$ cat config.mk
export PLATFORM = ihp-sg13g2
export DESIGN_NAME = mailbox_watchdog
export DESIGN_NICKNAME = d
export VERILOG_FILES = /design/src/rtl/mailbox_watchdog.sv
export SDC_FILE = /design/constraint.sdc
export NUM_CORES = 1
export LEC_CHECK = 0
export ABC_AREA = 1
export BUFFER_PORTS_ARGS = -buffer_cell sg13g2_buf_2
export CORE_AREA = 20 20 83 86
export DETAILED_ROUTE_END_ITERATION = 8
export DIE_AREA = 0 0 103 106
export PLACE_DENSITY_LB_ADDON = 0.08
export SYNTH_ARGS = -nofsm -noshare
export SYNTH_HDL_FRONTEND = slang
export SYNTH_SLANG_ARGS = --single-unit
$ cat constraint.sdc
create_clock -name ph2 -period 2.8 [get_ports ph2]
set_clock_uncertainty 0.1 [all_clocks]
set_input_delay 0.28 -clock ph2 [delete_from_list [all_inputs] [get_ports ph2]]
set_output_delay 0.28 -clock ph2 [all_outputs]
set_load 0.1 [all_outputs]
$ cat src/rtl/mailbox_watchdog.sv
// Watchdog counter: counts enabled clocks since the last clear and flags expiry when the
// count sits at TIMEOUT_CYCLES-1 on an enabled, non-clearing edge.
module mailbox_watchdog #(
  parameter int unsigned TIMEOUT_CYCLES = 4096
) (
  input  logic ph2,
  input  logic resetb,
  input  logic clear,
  input  logic enable,
  output logic expire
);

  localparam int unsigned WD_W = (TIMEOUT_CYCLES > 1) ? $clog2(TIMEOUT_CYCLES) : 1;
  localparam logic [WD_W-1:0] LAST = WD_W'(TIMEOUT_CYCLES - 1);

  logic [WD_W-1:0] count_q, count_d;

  always_comb begin
    count_d = count_q;
    if (clear) begin
      count_d = '0;
    end else if (enable && (count_q != LAST)) begin
      count_d = count_q + 1'b1;
    end
  end

  // A clear on the same edge wins over expiry.
  assign expire = enable && !clear && (count_q == LAST);

  always_ff @(posedge ph2) begin
    if (!resetb) begin
      count_q <= '0;
    end else begin
      count_q <= count_d;
    end
  end

endmodule

Yosys cells after proc, flatten, opt, wreduce, memory -nomap -nowiden
Cells that the tools add are included.
- flip-flop bits (word level): 12
- latch bits: 0
- memory bits (writable): 0
- memory bits (read-only): 0
- logic and storage cells: 10
- memories kept: 0
- add/subtract/negate cells: 1
- multipliers: 0
- div/mod/pow operators: 0
- order comparisons: 0
- eq/ne operators: 2
- shift-type cells: 0
- mux-type cells: 0
- bitwise operators: 1
- reduce and logical (&&, ||, !) cells: 5
- operators by type and width (operator ; count):
    12-bit by 1-bit adder with 12-bit output, second input constant ; 1
    12-bit equality test, second input constant ; 1
    12-bit inequality test, second input constant ; 1
    1-bit logical AND ; 3
    2-bit OR reduction ; 1
    1-bit logical NOT ; 1
    1-bit inverter ; 1

Logic depth before layout (Yosys ltp)
Gate-level depths: netlist of run 1.
- depth in word-level cells: 3
- depth in mapped cells: 9
- depth with buffers taken out: 9

Worst setup path before layout of run 1
Ideal clock, no wire load.
- kind: register -> output
- from: register count_q[0]
- to: output expire
- arrival: 1.811 ns
- required time: 2.420 ns
- path slack: 0.609 ns
- cell stages (with the launch flop): 9
- path buffers: 0
- cell sequence: dfrbpq_1 nand2_2 nor3_2 nand4_1 nor3_2 inv_1 nor2b_2 nand3_1 nor3_1
- longest elaborated chain between the ends: 2
- ends and longest elaborated chain (what ; RTL line ; text):
    start, declared ; 16 ; logic [WD_W-1:0] count_q, count_d;
    start signal, assigned ; 34 ; count_q <= count_d;
    12-bit equality test ; 28 ; assign expire = enable && !clear && (count_q == LAST);
    1-bit logical AND ; 28 ;
    end, declared ; 10 ; output logic expire
Every way passes these cells.

Worst setup path in the final report of run 1
- from: register count_q[1]
- to: output expire
The elaborated chain is that of the path after synthesis.

==> impl_results.md, run 1 <==
* Grt total ovfl at 0
* Initial Utilization at 32.98%
* MaxCap Viol Count at 0
* Syn avg cell area at 14.31 um2
* Crit Path Class: reg2out
* RSZ-0062 raised after global routing: false
* Max Freq at 516.6 MHz
* Overall Global Routing Usage at 2.707%
* Final setup TNS at 0 ns
* Largest net degree at the start of global routing at 8
* Register area share after synthesis at 47.23%
* Final Max Tran Viols at 0
* Vias per Instance at 5.162
* Clk pin slew, worst setup/hold paths at 0.07 ns
* Ant. Diodes at 0
* CTS tree: done
* Most frequent cells in the layout: nand2_1 (16), inv_1 (12), dfrbpq_1 (12), tiehi (12), a21oi_1 (11)
* Most common cell after layout, fill and taps aside: nand2_1
* Setup crit start kind: flop
* Final Cycle Share at 69.13%
* DRC at 0
* DIE WIDTH at 103 um
* #FFs+latches synth at 12
* Area of the mapped netlist at 1245 um2
* ANT nets after route at 0
* Vias in the first global route at 592
* Hold buffer count at cts at 0
* Drt wl/cell at 16.67 um
* Final WL at 1750 um
* Leak at 149.8 nW
* Routed via count at 542
* CTS H-tree lvls at 1
* Post-Syn Instances at 87
* Layout cell share with drive strength beyond 1 at 15.24%
* CTS max path bufs at 2
* CP endpoint kind: output port
* Max FFs per register at 12
* Period minus WS final at 1.936 ns
* Crit path DAT at 1.56 ns
* DIE AREA at 10920 um2
* Largest Register: count_q
* # setup viols final at 0
* Largest registers: count_q: 12 flops
* Status: completed
* Final hold viol count at 0
* Initial antenna violation count at 0
* Cts repair resizes at 0
* Final net count at 111
* I/O Buffers at 4
* Tap cells at 0
* HPWL after detailed placement at 1351 um
* HP Class: reg2reg
* Max VDD drop at 1.427 mV
* Yosys warnings at 1
* TritonCTS Buffers at 3
* Worst slew pin tran at 0.2715 ns
* Area growth syn-to-layout at 10.35%
* Max-fanout violation count at 0
* Starting DRC count in detailed routing at 14
* Core region area at 3774 um2
* Final worst slack at 0.8643 ns
* CTS Sinks at 12
* GPL Wtd Cong at 0.4886
* Drt first pass iters at 4
* Relative slew slack at 89.17%
* Die Ht at 106 um
* PwrDens at 218.4 nW/um2
* IO Count at 5
* Worst skew pair latency at 0.17 ns
* Row cnt at 16
* Setup slack after placement at 1.065 ns
* Distinct cell type count after synthesis at 18
* First-pass GRT wire length at 3196 um
* Crit-path max FO at 4
* Req. time, crit path at 2.42 ns
* Post-CTS Repair Setup Buffers at 0
* CTS root buf: buf_2
-- critical path: stages, from the launching register on --
cell      delay [ns]
dfrbpq_1        0.21
nand2_2         0.07
nor3_2          0.11
nand4_1         0.22
nor3_2          0.15
inv_1           0.06
nor2b_2         0.08
nand3_1         0.12
nor3_1          0.11
buf_2           0.24
-- worst paths after layout --
path,start,end,slack (ns),cells after the start
worst max-delay path,count_q[1],expire,0.86,9
worst min register to register,count_q[1],count_q[1],0.21,2
worst max register to register,count_q[1],count_q[6],1.09,9
worst min-delay path,count_q[1],count_q[1],0.21,2
-- per-layer routing --
layer | up-vias | routed length, um | part of all wire, % | global-route usage (%)
Metal1 | 311 | - | - | -
Metal2 | 224 | 836 | 48 | 6.253
Metal3 | 7 | 874 | 50 | 4.773
Metal4 | 0 | 39 | 2.2 | 0
Metal5 | - | 0 | 0 | 0
-- cell usage after synthesis, drive strengths merged --
library cell | n | area, um2
nand2 | 19 | 148.8
nor4 | 1 | 10.89
buf | 2 | 29.03
xnor2 | 3 | 43.55
nor2b | 4 | 43.55
nor2 | 6 | 43.55
nand4 | 1 | 10.89
nor3 | 5 | 59.88
tiehi | 1 | 7.258
a21oi | 11 | 99.79
inv | 13 | 72.58
nand3 | 8 | 72.58
dfrbpq | 12 | 587.9
nand2b | 1 | 14.52
-- stage by stage --
stage          total power [mW]  area [um2]  std cells  hold slack, ns  util (%)
2_1_floorplan            0.2431        1325         98          0.1740         -
3_3_place_gp             0.2462        1346        102          0.1931     35.67
3_5_place_dp             0.2462        1346        102          0.1938     35.67
4_1_cts                  0.3021        1374        105          0.2160     36.39
5_1_grt                  0.3099        1374        105          0.2367     36.39
6_report                 0.2999        1374        105          0.2078     36.39
-- where the power goes --
part | internal (mW) | switching, mW | total [mW]
sequential | 0.230 | 0.000401 | 0.231
combinational | 0.00330 | 0.00718 | 0.0105
clock | 0.0216 | 0.0372 | 0.0589
-- logic make-up (layout without fill, tap and decap cells) --
logic type	Yosys count	count (layout)	share of synthesized area, %
buffers and inverters	15	22	8.163
AOI/OAI and AO/OA	11	11	8.017
xor gates and xnor gates	3	3	3.499
and+or+nand+nor	45	45	32.51
other	1	12	0.5831
DFF	12	12	47.23
-- final cells by class --
type                            instances  area (um2)
Timing Repair Buffer                    6       50.80
Clock buffer                            3       27.22
Sequential cell                        12       587.9
Fill cell                             260        2400
Multi-Input combinational cell         59       547.9
Inverter                               13       72.58
Tie cell                               12       87.09
Note: power is estimated with default switching activity, not from simulation.
==> run 2: changes to the inputs <==
Clock period 2.8 ns to 1.7 ns, I/O delays scaled along.
==> run 2 against run 1 <==
Power rose by 65%. Hold slack got worse by 0.077 ns. Via count is 7.9% higher. Die area unchanged. Design area is 8.2% higher. Register-to-register slack worse by 0.96 ns. Final cell count is 10% higher. Clock power is 63% higher. Wire length rose by 8.5%. Flip-flop and latch count did not move. Sequential share of layout area decreased by 3.0 points. Critical path type unchanged.
==> impl_results.md, run 2 (synthesis gave the netlist of run 1 again) <==
* Sequential Area at 591.5 um2
* TritonCTS Buffers at 3
* Row cnt at 16
* Starting DRC count in detailed routing at 23
* Vias per Instance at 5.043
* Cell chain of the critical path: nand2_2, nor3_2, nand4_1, nor3_2, inv_1, nor2b_2, nand3_1, nor3_2, buf_8
* Grt total ovfl at 0
* Critical path's top delay family: simple AND/OR/NAND/NOR gates
* First-pass GRT wire length at 3376 um
* Most frequent cells in the layout: nand2_1 (16), inv_1 (12), tiehi (12), buf_1 (12)
* Period minus WS final at 1.623 ns
* HP Class: in2reg
* Largest Register: count_q
* IO Count at 5
* Area growth syn-to-layout at 19.39%
* Ant. Diodes at 0
* Max VDD drop at 2.596 mV
* DIE AREA at 10920 um2
* Layout cell share with drive strength beyond 1 at 18.10%
* Drt first pass iters at 4
* Max FFs per register at 12
* CTS root buf: buf_2
* GPL Wtd Cong at 0.4974
* Finished Cell Area at 1486 um2
* Crit path DAT at 1.35 ns
* Routed via count at 585
* Final Max Tran Viols at 0
* CTS Sinks at 12
* Hold buffer count at cts at 0
* Largest net degree at the start of global routing at 8
* MaxCap Viol Count at 0
* PwrDens at 332.8 nW/um2
* Final hold slack at 0.1313 ns
* Core region area at 3774 um2
* Worst skew pair latency at 0.17 ns
* Max-fanout violation count at 0
* Initial antenna violation count at 0
* Die Ht at 106 um
* DRC at 0
* HPWL after detailed placement at 1365 um
* Max Freq at 616.2 MHz
* Placed Area at 1368 um2
* Worst slew pin tran at 0.2714 ns
* Largest registers: count_q: 12 flops
* ANT nets after route at 0
* Drt wl/cell at 16.37 um
* Vias in the first global route at 610
* CTS tree: done
* Tap cells at 0
* Overall Global Routing Usage at 2.880%
* Final-layout fill cell count at 255
* Setup crit start kind: flop
* Relative slew slack at 89.17%
* Most common cell after layout, fill and taps aside: nand2_1
* Largest stage delay, worst path at 0.21 ns
* Leak at 144.1 nW
* DIE WIDTH at 103 um
* CP endpoint kind: output port
* Crit Path Class: reg2out
* Crit-path max FO at 4
* Initial Utilization at 32.98%
* RSZ-0062 raised after global routing: true
* Final net count at 122
* # setup viols final at 0
* Most used cell, CP: nor3_2
* Req. time, crit path at 1.43 ns
* WP buf/inv at 2
* I/O Buffers at 4
* Final WL at 1899 um
* CTS max path bufs at 2
* Clk pin slew, worst setup/hold paths at 0.07 ns
* Final hold viol count at 0
* Pwr Total at 0.4945 mW
* Slowest-stage cell, CP: dfrbpq_2
* Area of the multi-input gates at 560.6 um2
* CTS H-tree lvls at 1
* Final Cycle Share at 95.46%
* Status: completed
[run 2: final cells by class]
type                       instances  share of cell area, %
inverter                          13                  4.884
multi-input combinational         59                  37.73
sequential                        12                  39.80
clock buffer                       3                  1.832
tie                               12                  5.861
timing repair buffer              17                  9.890
[run 2: power by group]
group          switching, mW  internal [mW]
clock                 0.0603         0.0355
combinational         0.0123        0.00576
sequential          0.000601          0.380
total                 0.0732          0.421
[run 2: path summary, 6_finish.rpt]
check,from,to,slack [ns],depth (start not counted)
min,enable,count_q[6],0.13,3
min reg2reg,count_q[2],count_q[2],0.21,2
max reg2reg,count_q[0],count_q[11],0.13,13
max,count_q[0],expire,0.08,9
[run 2: through the flow]
step,setup WS [ns],cells,setup TNS (ns),utilization [%]
6_report,0.07720,116,0,39.38
5_1_grt,-0.05407,116,-0.05407,39.38
4_1_cts,0.002265,115,0,38.94
3_5_place_dp,0.1288,104,0,36.25
3_3_place_gp,0.1958,104,0,36.25
2_1_floorplan,0.03400,98,0,-
[run 2: repair_timing]
| action | 4_1_cts | 5_1_grt |
|---|---|---|
| pin swaps | 2 | 3 |
| setup buffers | 8 | 2 |
| resized for setup | 3 | 3 |
| hold endpoints to repair | 0 | 0 |
| endpoints found under the setup margin | 1 | 2 |
[run 2: per-layer routing]
layer | GRT usage, % | routed length, um
Metal2 | 7.310 | 984
Metal4 | 0 | 24
Metal5 | 0 | 0
Metal3 | 4.608 | 890
[run 2: tightest hold or removal path: stages]
cell and delay, ns:
buf_2 0.09, nand3_1 0.05, a21oi_1 0.06
==> run 3: changes to the inputs <==
==> constraint.sdc (replaced) <==
create_clock -name ph2 -period 1.7 [get_ports ph2]
set_clock_uncertainty 0.1 [all_clocks]
set_input_delay 0.255 -clock ph2 [delete_from_list [all_inputs] [get_ports ph2]]
set_output_delay 0.255 -clock ph2 [all_outputs]
set_load 0.1 [all_outputs]
==> run 3 against run 2 <==
Critical path depth stayed put. First-iteration DRC count is 13% higher. Sequential power hardly changed. Design area is 2.1% higher. Utilization is 0.82 points higher. Critical path type unchanged. Worst setup slack worse by 0.021 ns. Flip-flop and latch count stayed put. Clock power hardly changed. Non-clock buffer count is 4 higher. Largest cell class unchanged. Hold slack better by 0.077 ns.
==> impl_results.md, run 3 (synthesis gave the netlist of run 1 again) <==
* Status: completed
* HP Class: reg2reg
* Max VDD drop at 1.671 mV
* Drt wl/cell at 16.02 um
* Slowest-stage cell, CP: dfrbpq_2
* MaxCap Viol Count at 0
* Final Max Tran Viols at 0
* Crit-path max FO at 2
* Largest registers: count_q: 12 flops
* WL Metal3 at 844 um
* CTS max path bufs at 2
* Die Ht at 106 um
* TritonCTS Buffers at 3
* Switching part of the total at 14.84%
* Starting DRC count in detailed routing at 26
* Tap cells at 0
* Layout cell share with drive strength beyond 1 at 18.33%
* Overall Global Routing Usage at 2.890%
* Final net count at 126
* Final setup TNS at 0 ns
* Finished Cell Area at 1517 um2
* Max Freq at 608.4 MHz
* Placed Area at 1390 um2
* Setup crit start kind: flop
* Internal at 0.4210 mW
* I/O Buffers at 4
* IO Count at 5
* Metal2 wire length at 1062 um
* ANT nets after route at 0
* CTS root buf: buf_2
* CTS tree: done
* Sequential share of power at 76.9%
* Clock network power share at 19.4%
* Clk pin slew, worst setup/hold paths at 0.08 ns
* Worst slew pin tran at 0.3175 ns
* WP buf/inv at 2
* Core region area at 3774 um2
* Max-fanout violation count at 0
* Routed via count at 579
* Metal4 WL at 15 um
* Leak at 141.8 nW
* Cell chain of the critical path: nand2_2, nor3_2, nand4_1, nor3_2, inv_1, nor2b_2, nand3_1, nor3_2, buf_8
* RSZ-0062 raised after global routing: true
* Crit Path Class: reg2out
* Req. time, crit path at 1.34 ns
* DIE WIDTH at 103 um
* Row cnt at 16
* Hold buffer count at cts at 0
* CTS H-tree lvls at 1
* CP endpoint kind: output port
* Final hold viol count at 0
* Max FFs per register at 12
* Reg2Reg Setup Slack at 0.07 ns
* Period minus WS final at 1.644 ns
* Largest Register: count_q
* Initial antenna violation count at 0
* Final WL at 1922 um
* Area growth syn-to-layout at 21.87%
* Critical path's top delay family: simple AND/OR/NAND/NOR gates
* CTS Sinks at 12
* PwrDens at 326.0 nW/um2
* DRC at 0
* Sw Pwr at 0.07338 mW
* Combinational share of power at 3.7%
* Relative slew slack at 87.34%
* HPWL after detailed placement at 1359 um
* Final Cycle Share at 96.69%
* Vias per Instance at 4.825
* First-pass GRT wire length at 3434 um
* Crit path DAT at 1.29 ns
* # setup viols final at 0
* DIE AREA at 10920 um2
* Worst skew pair latency at 0.17 ns
* Most used cell, CP: nor3_2
* Vias in the first global route at 615
* Drt first pass iters at 4
* Initial Utilization at 32.98%
* Grt total ovfl at 0
* Ant. Diodes at 0
* Most frequent cells in the layout: nand2_1 (16), buf_1 (16), tiehi (12)
* GPL Wtd Cong at 0.4896
* Largest stage delay, worst path at 0.21 ns
* Largest net degree at the start of global routing at 8
-- run 3: cell types whose count changed in the layout (fill, tap and decap cells not counted) --
| cell | delta |
|---|---|
| buf_1 | +4 |
| inv_1 | -1 |
| inv_2 | +1 |
-- run 3: layer usage --
layer	vias up	track usage [%]	share of wire, %
Metal5	-	0	0
Metal1	340	-	-
Metal2	233	7.402	55
Metal4	0	0	0.78
Metal3	6	4.575	44
-- run 3: what timing repair did --
action / in CTS / in global routing
setup endpoints to repair: 1 / 3
setup buffers: 13 / 0
pin swaps: 5 / 5
resized for setup: 2 / 3
-- run 3: power by group through the flow --
stage	Clock (mW)	Sequential, mW	Combinational (mW)
2_1_floorplan	0	0.388	0.0124
3_3_place_gp	0	0.388	0.0174
3_5_place_dp	0	0.388	0.0172
4_1_cts	0.102	0.380	0.0179
5_1_grt	0.112	0.379	0.0211
6_report	0.0959	0.380	0.0182
-- run 3: through the flow --
step,cells,power (mW),worst slack (ns),hold WS (ns),util [%]
detailed placement,105,0.4055,0.1623,0.1879,36.83
global placement,105,0.4057,0.1424,0.1853,36.83
CTS,121,0.4997,-0.04496,0.2093,40.14
floorplan,98,0.4004,-0.05100,0.1740,-
finish,120,0.4945,0.05622,0.2086,40.19
global route,120,0.5118,-0.09604,0.2145,40.19
-- run 3: worst register-to-register path, stage delays in order, from the launching register on --
cell	delay, ns
dfrbpq_2	0.21
nand2_2	0.06
nor3_2	0.09
nand4_1	0.16
nor3_2	0.11
inv_1	0.06
nor2b_2	0.05
nand3_1	0.11
buf_1	0.09
buf_1	0.06
buf_1	0.06
buf_1	0.06
buf_1	0.07
buf_1	0.07
buf_2	0.07
a21oi_2	0.05
-- run 3: area by class of cell --
| type | instances | area, um2 |
|---|---|---|
| Fill cell | 256 | 2257 |
| Sequential cell | 12 | 591.5 |
| Multi-Input combinational cell | 59 | 560.6 |
| Timing Repair Buffer | 21 | 176.0 |
| Tie cell | 12 | 87.09 |
| Inverter | 13 | 74.39 |
| Clock buffer | 3 | 27.22 |
-- run 3: path summary, 6_finish.rpt --
path / startpoint / end / cells past startpoint
setup reg to reg: count_q[1] / count_q[11] / 15
hold / removal: count_q[2] / count_q[2] / 2
hold reg to reg: count_q[2] / count_q[2] / 2
setup / recovery: count_q[1] / expire / 9
